## config.mk

```make
export PLATFORM = asap7
export DESIGN_NAME = uart_cmd_parser
export DESIGN_NICKNAME = d
export VERILOG_FILES = /design/src/rtl/uart_cmd_parser.sv
export SDC_FILE = /design/constraint.sdc
export NUM_CORES = 1
export LEC_CHECK = 0
export BUFFER_PORTS_ARGS = -buffer_cell BUFx4_ASAP7_75t_R
export CORE_UTILIZATION = 45
export CORNER = TC
export DETAILED_ROUTE_END_ITERATION = 10
export PLACE_DENSITY_LB_ADDON = 0.3
export SLEW_MARGIN = 25
export SYNTH_ARGS = -nofsm -noshare
export SYNTH_HDL_FRONTEND = slang
export SYNTH_SLANG_ARGS = --single-unit
```

## constraint.sdc

```tcl
# times in ps, capacitances in fF
create_clock -name clk -period 400 [get_ports clk]
set_input_delay 20 -clock clk [delete_from_list [all_inputs] [get_ports clk]]
set_output_delay 20 -clock clk [all_outputs]
set_load 5 [all_outputs]
```

## src/rtl/uart_cmd_parser.sv

```systemverilog
// Byte-command parser between the UART and a 256 x 8 RAM: 'W' addr data writes, 'R' addr reads back one byte.
// Optional macro UART_CMD_ACK_EN adds a 'K' transmit acknowledge after every write.
module uart_cmd_parser #(
    parameter int TIMEOUT_CYCLES = 100000
) (
    input  logic       clk,
    input  logic       rst_n,
    input  logic [7:0] rx_data,
    input  logic       rx_valid,
    output logic [7:0] tx_data,
    output logic       tx_valid,
    input  logic       tx_ready,
    output logic       ram_write_en,
    output logic       ram_read_strobe,
    output logic [7:0] ram_addr,
    output logic [7:0] ram_write_data,
    input  logic [7:0] ram_read_data,
    output logic       busy,
    output logic       err,
    output logic [2:0] state_dbg
);

    // Transmit handshake: a byte transfers in any cycle with tx_valid && tx_ready; while tx_valid
    // is high and tx_ready low, tx_data is held stable. rx_valid is a one-cycle pulse with no backpressure.

    localparam int CNT_W = (TIMEOUT_CYCLES > 0) ? $clog2(TIMEOUT_CYCLES + 1) : 1;
    localparam logic [CNT_W-1:0] CNT_MAX = CNT_W'(TIMEOUT_CYCLES);

    localparam logic [7:0] OP_WRITE = 8'h57;
    localparam logic [7:0] OP_READ  = 8'h52;

    localparam logic [2:0] S_IDLE      = 3'd0;
    localparam logic [2:0] S_GET_ADDR  = 3'd1;
    localparam logic [2:0] S_GET_DATA  = 3'd2;
    localparam logic [2:0] S_DO_WRITE  = 3'd3;
    localparam logic [2:0] S_DO_READ   = 3'd4;
    localparam logic [2:0] S_READ_WAIT = 3'd5;
    localparam logic [2:0] S_SEND      = 3'd6;
`ifdef UART_CMD_ACK_EN
    localparam logic [2:0] S_SEND_ACK  = 3'd7;
    localparam logic [7:0] ACK_BYTE    = 8'h4B;
`endif

    logic [2:0]       state;
    logic [2:0]       state_nx;
    logic             is_write;
    logic [CNT_W-1:0] tmo_cnt;
    logic             in_get;
    logic             timeout_hit;
    logic             bad_opcode;

    assign in_get      = (state == S_GET_ADDR) || (state == S_GET_DATA);
    // A byte arriving in the expiry cycle wins over the timeout.
    assign timeout_hit = (TIMEOUT_CYCLES != 0) && in_get && !rx_valid && (tmo_cnt == CNT_MAX);
    assign bad_opcode  = (state == S_IDLE) && rx_valid && (rx_data != OP_WRITE) && (rx_data != OP_READ);

    always_comb begin
        state_nx = state;
        case (state)
            S_IDLE: begin
                if (rx_valid && ((rx_data == OP_WRITE) || (rx_data == OP_READ))) begin
                    state_nx = S_GET_ADDR;
                end
            end
            S_GET_ADDR: begin
                if (rx_valid) begin
                    state_nx = is_write ? S_GET_DATA : S_DO_READ;
                end else if (timeout_hit) begin
                    state_nx = S_IDLE;
                end
            end
            S_GET_DATA: begin
                if (rx_valid) begin
                    state_nx = S_DO_WRITE;
                end else if (timeout_hit) begin
                    state_nx = S_IDLE;
                end
            end
`ifdef UART_CMD_ACK_EN
            S_DO_WRITE:  state_nx = S_SEND_ACK;
            S_SEND_ACK:  state_nx = tx_ready ? S_IDLE : S_SEND_ACK;
`else
            S_DO_WRITE:  state_nx = S_IDLE;
`endif
            S_DO_READ:   state_nx = S_READ_WAIT;
            S_READ_WAIT: state_nx = S_SEND;
            S_SEND:      state_nx = tx_ready ? S_IDLE : S_SEND;
            default:     state_nx = S_IDLE;
        endcase
    end

    always_ff @(posedge clk or negedge rst_n) begin
        if (!rst_n) begin
            state          <= S_IDLE;
            is_write       <= 1'b0;
            tmo_cnt        <= '0;
            ram_addr       <= 8'h00;
            ram_write_data <= 8'h00;
            tx_data        <= 8'h00;
            err            <= 1'b0;
        end else begin
            state <= state_nx;
            err   <= bad_opcode || timeout_hit;

            if (!in_get || rx_valid) begin
                tmo_cnt <= '0;
            end else if (tmo_cnt != CNT_MAX) begin
                tmo_cnt <= tmo_cnt + CNT_W'(1);
            end

            if ((state == S_IDLE) && rx_valid) begin
                is_write <= (rx_data == OP_WRITE);
            end
            if ((state == S_GET_ADDR) && rx_valid) begin
                ram_addr <= rx_data;
            end
            if ((state == S_GET_DATA) && rx_valid) begin
                ram_write_data <= rx_data;
            end
            if (state == S_READ_WAIT) begin
                tx_data <= ram_read_data;
            end
`ifdef UART_CMD_ACK_EN
            if (state == S_DO_WRITE) begin
                tx_data <= ACK_BYTE;
            end
`endif
        end
    end

    // Strobes decode straight from state so an asynchronous reset kills a pending write at once.
    assign ram_write_en    = (state == S_DO_WRITE);
    assign ram_read_strobe = (state == S_DO_READ);
`ifdef UART_CMD_ACK_EN
    assign tx_valid        = (state == S_SEND) || (state == S_SEND_ACK);
`else
    assign tx_valid        = (state == S_SEND);
`endif
    assign busy            = (state != S_IDLE);
    assign state_dbg       = state;

endmodule

```

==> results_dict.tcl, run 1 <==
set metrics [dict create \
    drtIter0Drc 68 \
    gr-total-overflow 0 \
    start_kind "flip-flop" \
    worstPathRequired_ps 439 \
    synthTopCellsByArea "DFFASRHQNx1 (54%), AO21x1 (7.0%), NOR2x1 (6.7%)" \
    grt_max_degree 47 \
    synth_area_um2 32.5 \
    yosysWarnings 1 \
    critPathKind "reg -> reg" \
    cts_setup_buffers 0 \
    yosys.cell_types.count 30 \
    nNetsFinal 362 \
    vias 2375 \
    fin_crit_ps 308 \
    r2r_slack_ps 92 \
    leakagePower_nw 29.0 \
    rsz0062_at_grt "false" \
    hold_path_depth 3 \
    vias_per_cell 5.86 \
    whs_ps 2.90 \
    layout-drive-gt1-share_pct 30.0 \
    r2r_cells 5 \
    routed_wl_um 598 \
    ys_seq_area_share_pct 53.6 \
    max_freq_mhz 3250 \
    rows 31 \
    cts_tree "built" \
    portBuffers 51 \
    first_global_vias 2239 \
    drtPass1Iterations 3 \
    synthTopCellsByCount "DFFASRHQNx1 (46), INVx1 (39), AO21x1 (26), NOR2x1 (25), AND3x1 (24)" \
    status "finished, final reports clean" \
    start_util_pct 46.1 \
    ys_ff_latch 46 \
    grt_usage_pct 7.01 \
    setup_viol 0 \
    post-route-period-util_pct 76.9 \
    antenna_cells 0 \
    clock_tree.root_cell "BUFx2" \
    cp.arrival_ps 346 \
    cpPeakStageDelay_ps 87 \
    syn_inst 228 \
    grt_util_m4_pct 1.87 \
    die_h_um 10.5 \
    hold_viol 0 \
    end_kind "flip-flop" \
    placed_area_um2 40.8 \
    h-tree-depth 2 \
    area_growth_pct 32.4 \
    yosys.area.top_type "DFFASRHQNx1" \
    slew_violations 0 \
    gp_congestion 0.517 \
    finalWorstSetupSlack_ps 92.3 \
    yosys.area.top_type_share_pct 53.6 \
    synthArstFlopShare_pct 100 \
    crit_fanout 7 \
    syn_area_per_cell_um2 0.143 \
    dp_hpwl_um 431 \
    numCtsBuffers 5 \
    core_um2 70.5 \
    cp_cell_sequence "OR4x2 -> OR3x2 -> OR5x1 -> XNOR2x1 -> AND2x4" \
    grt_most_used_layer "M2" \
    setup_tns_ps 0 \
    wire_per_inst_um 1.48 \
    synth.most_common_cell "DFFASRHQNx1" \
    clock_latency_ps 55 \
    drtAntennaViolNets 0 \
    drc_errors 0 \
    hold_path.class "in -> reg" \
    grt_pass1_wl_um 1000 \
    relSlewSlack_pct 38.6 \
    use_m2_pct 16.3 \
    worst_pin_slew_ps 197 \
    max_cap_violations 0 \
    die_area_um2 110 \
    p_per_area_nw_per_um2 13500 \
    num_io_pins 52 \
    clock_path_buffers 2 \
    slowest_stage "DFFASRHQNx1" \
    cts.reportedPaths.clkPinSlew_ps 40 \
    use_m3_pct 14.0 \
    die_width_um 10.5 \
    fin_area_um2 43.1 \
    peakVddDrop_mv 3.00 \
    fin_skew_ps 5.47 \
    preCtsSetupSlack_ps 101 \
    cts_sinks 46 \
    synthFlopType "DFFASRHQNx1" \
]
[final cells by class]
type | instances | area [um2]
clock buffer | 8 | 0.816
fill | 404 | 27.4
tie | 46 | 2.01
sequential | 46 | 17.4
inverter | 41 | 1.82
multi-input combinational | 131 | 12.5
timing repair buffer | 71 | 6.66
tap | 62 | 1.81
[cell usage in the layout, fill, tap and decap left out, drive strengths merged]
cell	Yosys	routed
BUF	9	79
DFFASRHQN	46	46
TIEHI	1	46
INV	41	41
AO21	26	26
NOR2	25	25
AND3	24	24
NAND2	11	11
AND2	7	7
OR3	5	5
OR2	5	5
OR4	5	5
AND5	4	4
AND4	3	3
OA21	3	3
AO32	2	2
OR5	2	2
OAI21	2	2
XOR2	2	2
XNOR2	2	2
OA211	1	1
NAND3	1	1
AO221	1	1
[power by group]
part | internal [mW] | switching, mW
clock | 0.0340 | 0.0415
combinational | 0.140 | 0.164
sequential | 0.168 | 0.0358
[through the flow]
stage                     total power, mW  instances  utilization, %
after floorplan                     0.417        273               -
after global placement              0.507        377            57.9
after detailed placement            0.510        377            57.9
after CTS                           0.587        404            61.0
after global routing                0.605        405            61.1
final                               0.584        405            61.1
[final timing paths]
kind,to,from
max,tmo_cnt[16],tmo_cnt[0]
min,tx_data[2],ram_read_data[2]
max reg2reg,tmo_cnt[16],tmo_cnt[0]
min reg2reg,ram_addr[6],ram_addr[6]
max in group asynchronous,tx_data[6],rst_n
min in group asynchronous,ram_write_data[3],rst_n
[worst max-delay path: cells and delay by family, from the launching register on]
| family | cells | cell delay [ps] |
|---|---|---|
| DFF | 1 | 87 |
| xor gates and xnor gates | 1 | 17 |
| and+or+nand+nor | 4 | 187 |
[cells by family (layout without fill, tap and decap cells)]
group,Yosys count,in the layout,synth area share (%)
other,1,46,0.134
AOI/OAI and AO/OA,35,35,10.2
xor gates and xnor gates,4,4,2.02
and+or+nand+nor,92,92,26.3
buffers and inverters,50,120,7.80
DFF,46,46,53.6
[state kept, by name, summed over array words and instances (netlist names)]
name and count:
tmo_cnt 17, ram_addr 8, ram_write_data 8, tx_data 8
state_dbg 3, err 1, is_write 1
[per-layer routing]
layer  wire, um  vias to the layer above  part of all wire [%]
M2          241                     1289                    40
M5           24                        0                   4.0
M6            0                        0                     0
M4           44                       35                   7.4
M1            -                      918                     -
M3          287                      133                    48
M7            0                        -                     0
[repair_timing]
| action | 4_1_cts | 5_1_grt |
|---|---|---|
| hold buffers | 19 | 1 |
| gates resized for setup | 0 | 0 |
| setup endpoints to repair | 0 | 0 |
| endpoints found under the hold margin | 72 | 1 |
Note: power is estimated with default switching activity, not from simulation.
==> run 2: changes to the inputs <==
ABC_AREA = 1   (was unset)
clock period = 260 ps   (was 400 ps; I/O delays follow)
==> run 2 against run 1 <==
Against the previous run:
- clock skew up 1.4 ps
- worst setup slack got worse by 86 ps
- sequential cell count stayed put
- critical endpoint is now tmo_cnt[6]
- largest cell class unchanged
==> results_dict.tcl, run 2 <==
set metrics [dict create \
    syn_inst 256 \
    hp-start "ram_read_data[5]" \
    gr-total-overflow 0 \
    status "finished, final reports clean" \
    grt_usage_pct 7.13 \
    drtIter0Drc 65 \
    wl_m3_um 314 \
    cts_tree "built" \
    timing.rr.start "state_dbg[2]" \
    dp_hpwl_um 492 \
    area_growth_pct 32.1 \
    num_io_pins 52 \
    final_cell_mix "BUFx4 (51), DFFASRHQNx1 (46), TIEHIx1 (46), INVx1 (39), NOR2x1 (28)" \
    fin_area_um2 47.8 \
    die_area_um2 120 \
    gp_congestion 0.525 \
    synth_area_um2 36.2 \
    wire_per_inst_um 1.49 \
    portBuffers 51 \
    worst_pin_slew_ps 199 \
    critPathKind "reg -> reg" \
    core_um2 77.0 \
    peakVddDrop_mv 6.95 \
    syn_area_per_cell_um2 0.141 \
    layout_commonest_cell "BUFx4" \
    setup_viol 0 \
    fin_crit_ps 254 \
    ys_seq_area_share_pct 48.2 \
    max_freq_mhz 3940 \
    finalPower_uw 893 \
    top_register "tmo_cnt" \
    drtPass1Iterations 4 \
    worstPathRequired_ps 299 \
    clock_tree.root_cell "BUFx2" \
    yosys.area.top_type "DFFASRHQNx1" \
    yosys.area.top_type_share_pct 48.2 \
    setup_tns_ps 0 \
    m2_length_um 272 \
    die_h_um 11.0 \
    start_util_pct 47.0 \
    fin_skew_ps 6.87 \
    vias 2613 \
    first_global_vias 2484 \
    r2r_slack_ps 6 \
    hold_viol 0 \
    grt_max_degree 47 \
    slew_violations 0 \
    leakagePower_nw 34.1 \
    cts.reportedPaths.clkPinSlew_ps 45 \
    antenna_cells 0 \
    nNetsFinal 404 \
    rows 32 \
    h-tree-depth 2 \
    hold_path.class "in -> reg" \
    die_width_um 11.0 \
    grt_pass1_wl_um 1140 \
    vias_per_cell 5.82 \
    synthFlopType "DFFASRHQNx1" \
    cts_sinks 46 \
    placed_area_um2 45.3 \
    drc_errors 0 \
    wl_m4_um 63 \
    layout-drive-gt1-share_pct 32.2 \
    numCtsBuffers 5 \
    r2r_end "tmo_cnt[6]" \
    post-route-period-util_pct 97.7 \
    p_per_area_nw_per_um2 18700 \
    synthTopCellsByCount "DFFASRHQNx1 (46), INVx1 (39), NOR2x1 (28), AND3x1 (27), AO21x1 (27)" \
    largest_reg_flops 17 \
    yosys.cell_types.count 27 \
    yosysWarnings 1 \
    dp_cells 419 \
    start_kind "flip-flop" \
    routed_wl_um 671 \
    synthTopCellsByArea "DFFASRHQNx1 (48%), NOR2x1 (6.8%), AND3x1 (6.5%)" \
    hold_path_depth 4 \
    relSlewSlack_pct 38.0 \
    end_kind "flip-flop" \
    drtAntennaViolNets 0 \
    cp.arrival_ps 293 \
    min_to "tx_data[5]" \
    r2r_cells 5 \
    synthArstFlopShare_pct 100 \
    clock_latency_ps 57 \
    max_cap_violations 0 \
    rsz0062_at_grt "true" \
    crit_fanout 7 \
    ys_ff_latch 46 \
    synth.most_common_cell "DFFASRHQNx1" \
    clock_path_buffers 2 \
    layout.cells.non_filler 449 \
]
## run 2: cell count changes in the layout (fill, tap and decap cells not counted), moves of 3 or more
| cell | delta |
|---|---|
| BUFx3 | +16 |
| NAND2x1 | +11 |
| AND3x2 | +5 |
| AOI21x1 | +5 |
| NAND3x1 | +5 |
| AND3x4 | +4 |
| AND5x1 | -4 |
| NOR3x1 | +4 |
| BUFx2 | -3 |
| NOR2x1 | +3 |
| OAI21x1 | +3 |
| OR2x2 | -3 |
| OR4x1 | -3 |
## run 2: cell type report
class	instances	area, um2
tie cells	46	2.01
repair buffers	86	8.03
flip-flops and latches	46	17.4
inverters	43	1.97
fillers	420	29.2
multi-input cells	156	15.6
clock inverters	1	0.102
clock buffers	7	0.714
well taps	64	1.87
## run 2: where the power goes
group	internal (mW)	leakage (nW)	switching, mW
Sequential	0.250	7.20	0.0240
Combinational	0.216	26.0	0.286
Clock	0.0479	0.946	0.0690
## run 2: timing repair
action                                 in CTS  in global routing
setup endpoints to repair                   0                  3
resized for setup                           0                  2
hold buffers                               18                  0
endpoints found under the hold margin      68                  0
setup buffers                               0                  4
## run 2: kinds of logic after synthesis
kind of cell	count (synthesis)	synth area share, %
flip-flops	46	48.2
AO/OA/AOI/OAI	44	12.1
buffers and inverters	53	8.43
AND/OR/NAND/NOR	112	31.1
other	1	0.121
## run 2: through the flow
stage	hold WS, ps	util (%)	setup WS [ps]
after detailed placement	39.3	58.8	15.6
after CTS	5.43	61.6	0.824
after global placement	39.5	58.8	21.0
after global routing	4.54	62.1	-1.98
final	6.28	62.1	6.04
after floorplan	-8.16	-	2.58
## run 2: metal layers
metal	share of wire, %	up-vias	track usage (%)
M1	-	1020	-
M2	41	1423	17.7
M3	47	142	13.3
M4	9.4	28	2.29
M5	3.0	0	1.62
M6	0	0	0
M7	0	-	0
## run 2: worst max-delay path, cell delays in order, from the launching register on
cell and delay, ps:
DFFASRHQNx1 84, BUFx3 29, AND3x2 34, OA21x2 31, BUFx4f 26, AND3x2 29
## run 2: worst max-delay path by stage
| stage | slack, ps | end | cells after the start | startpoint |
|---|---|---|---|---|
| floorplan | 3 | tmo_cnt[10] | 7 | state_dbg[1] |
| global placement | 21 | tmo_cnt[12] | 6 | tmo_cnt[1] |
| detailed placement | 16 | tmo_cnt[12] | 6 | tmo_cnt[1] |
| CTS | 0.8 | busy | 3 | state_dbg[2] |
| global route | -2 | busy | 3 | state_dbg[2] |
| finish | 6 | tmo_cnt[6] | 5 | state_dbg[2] |
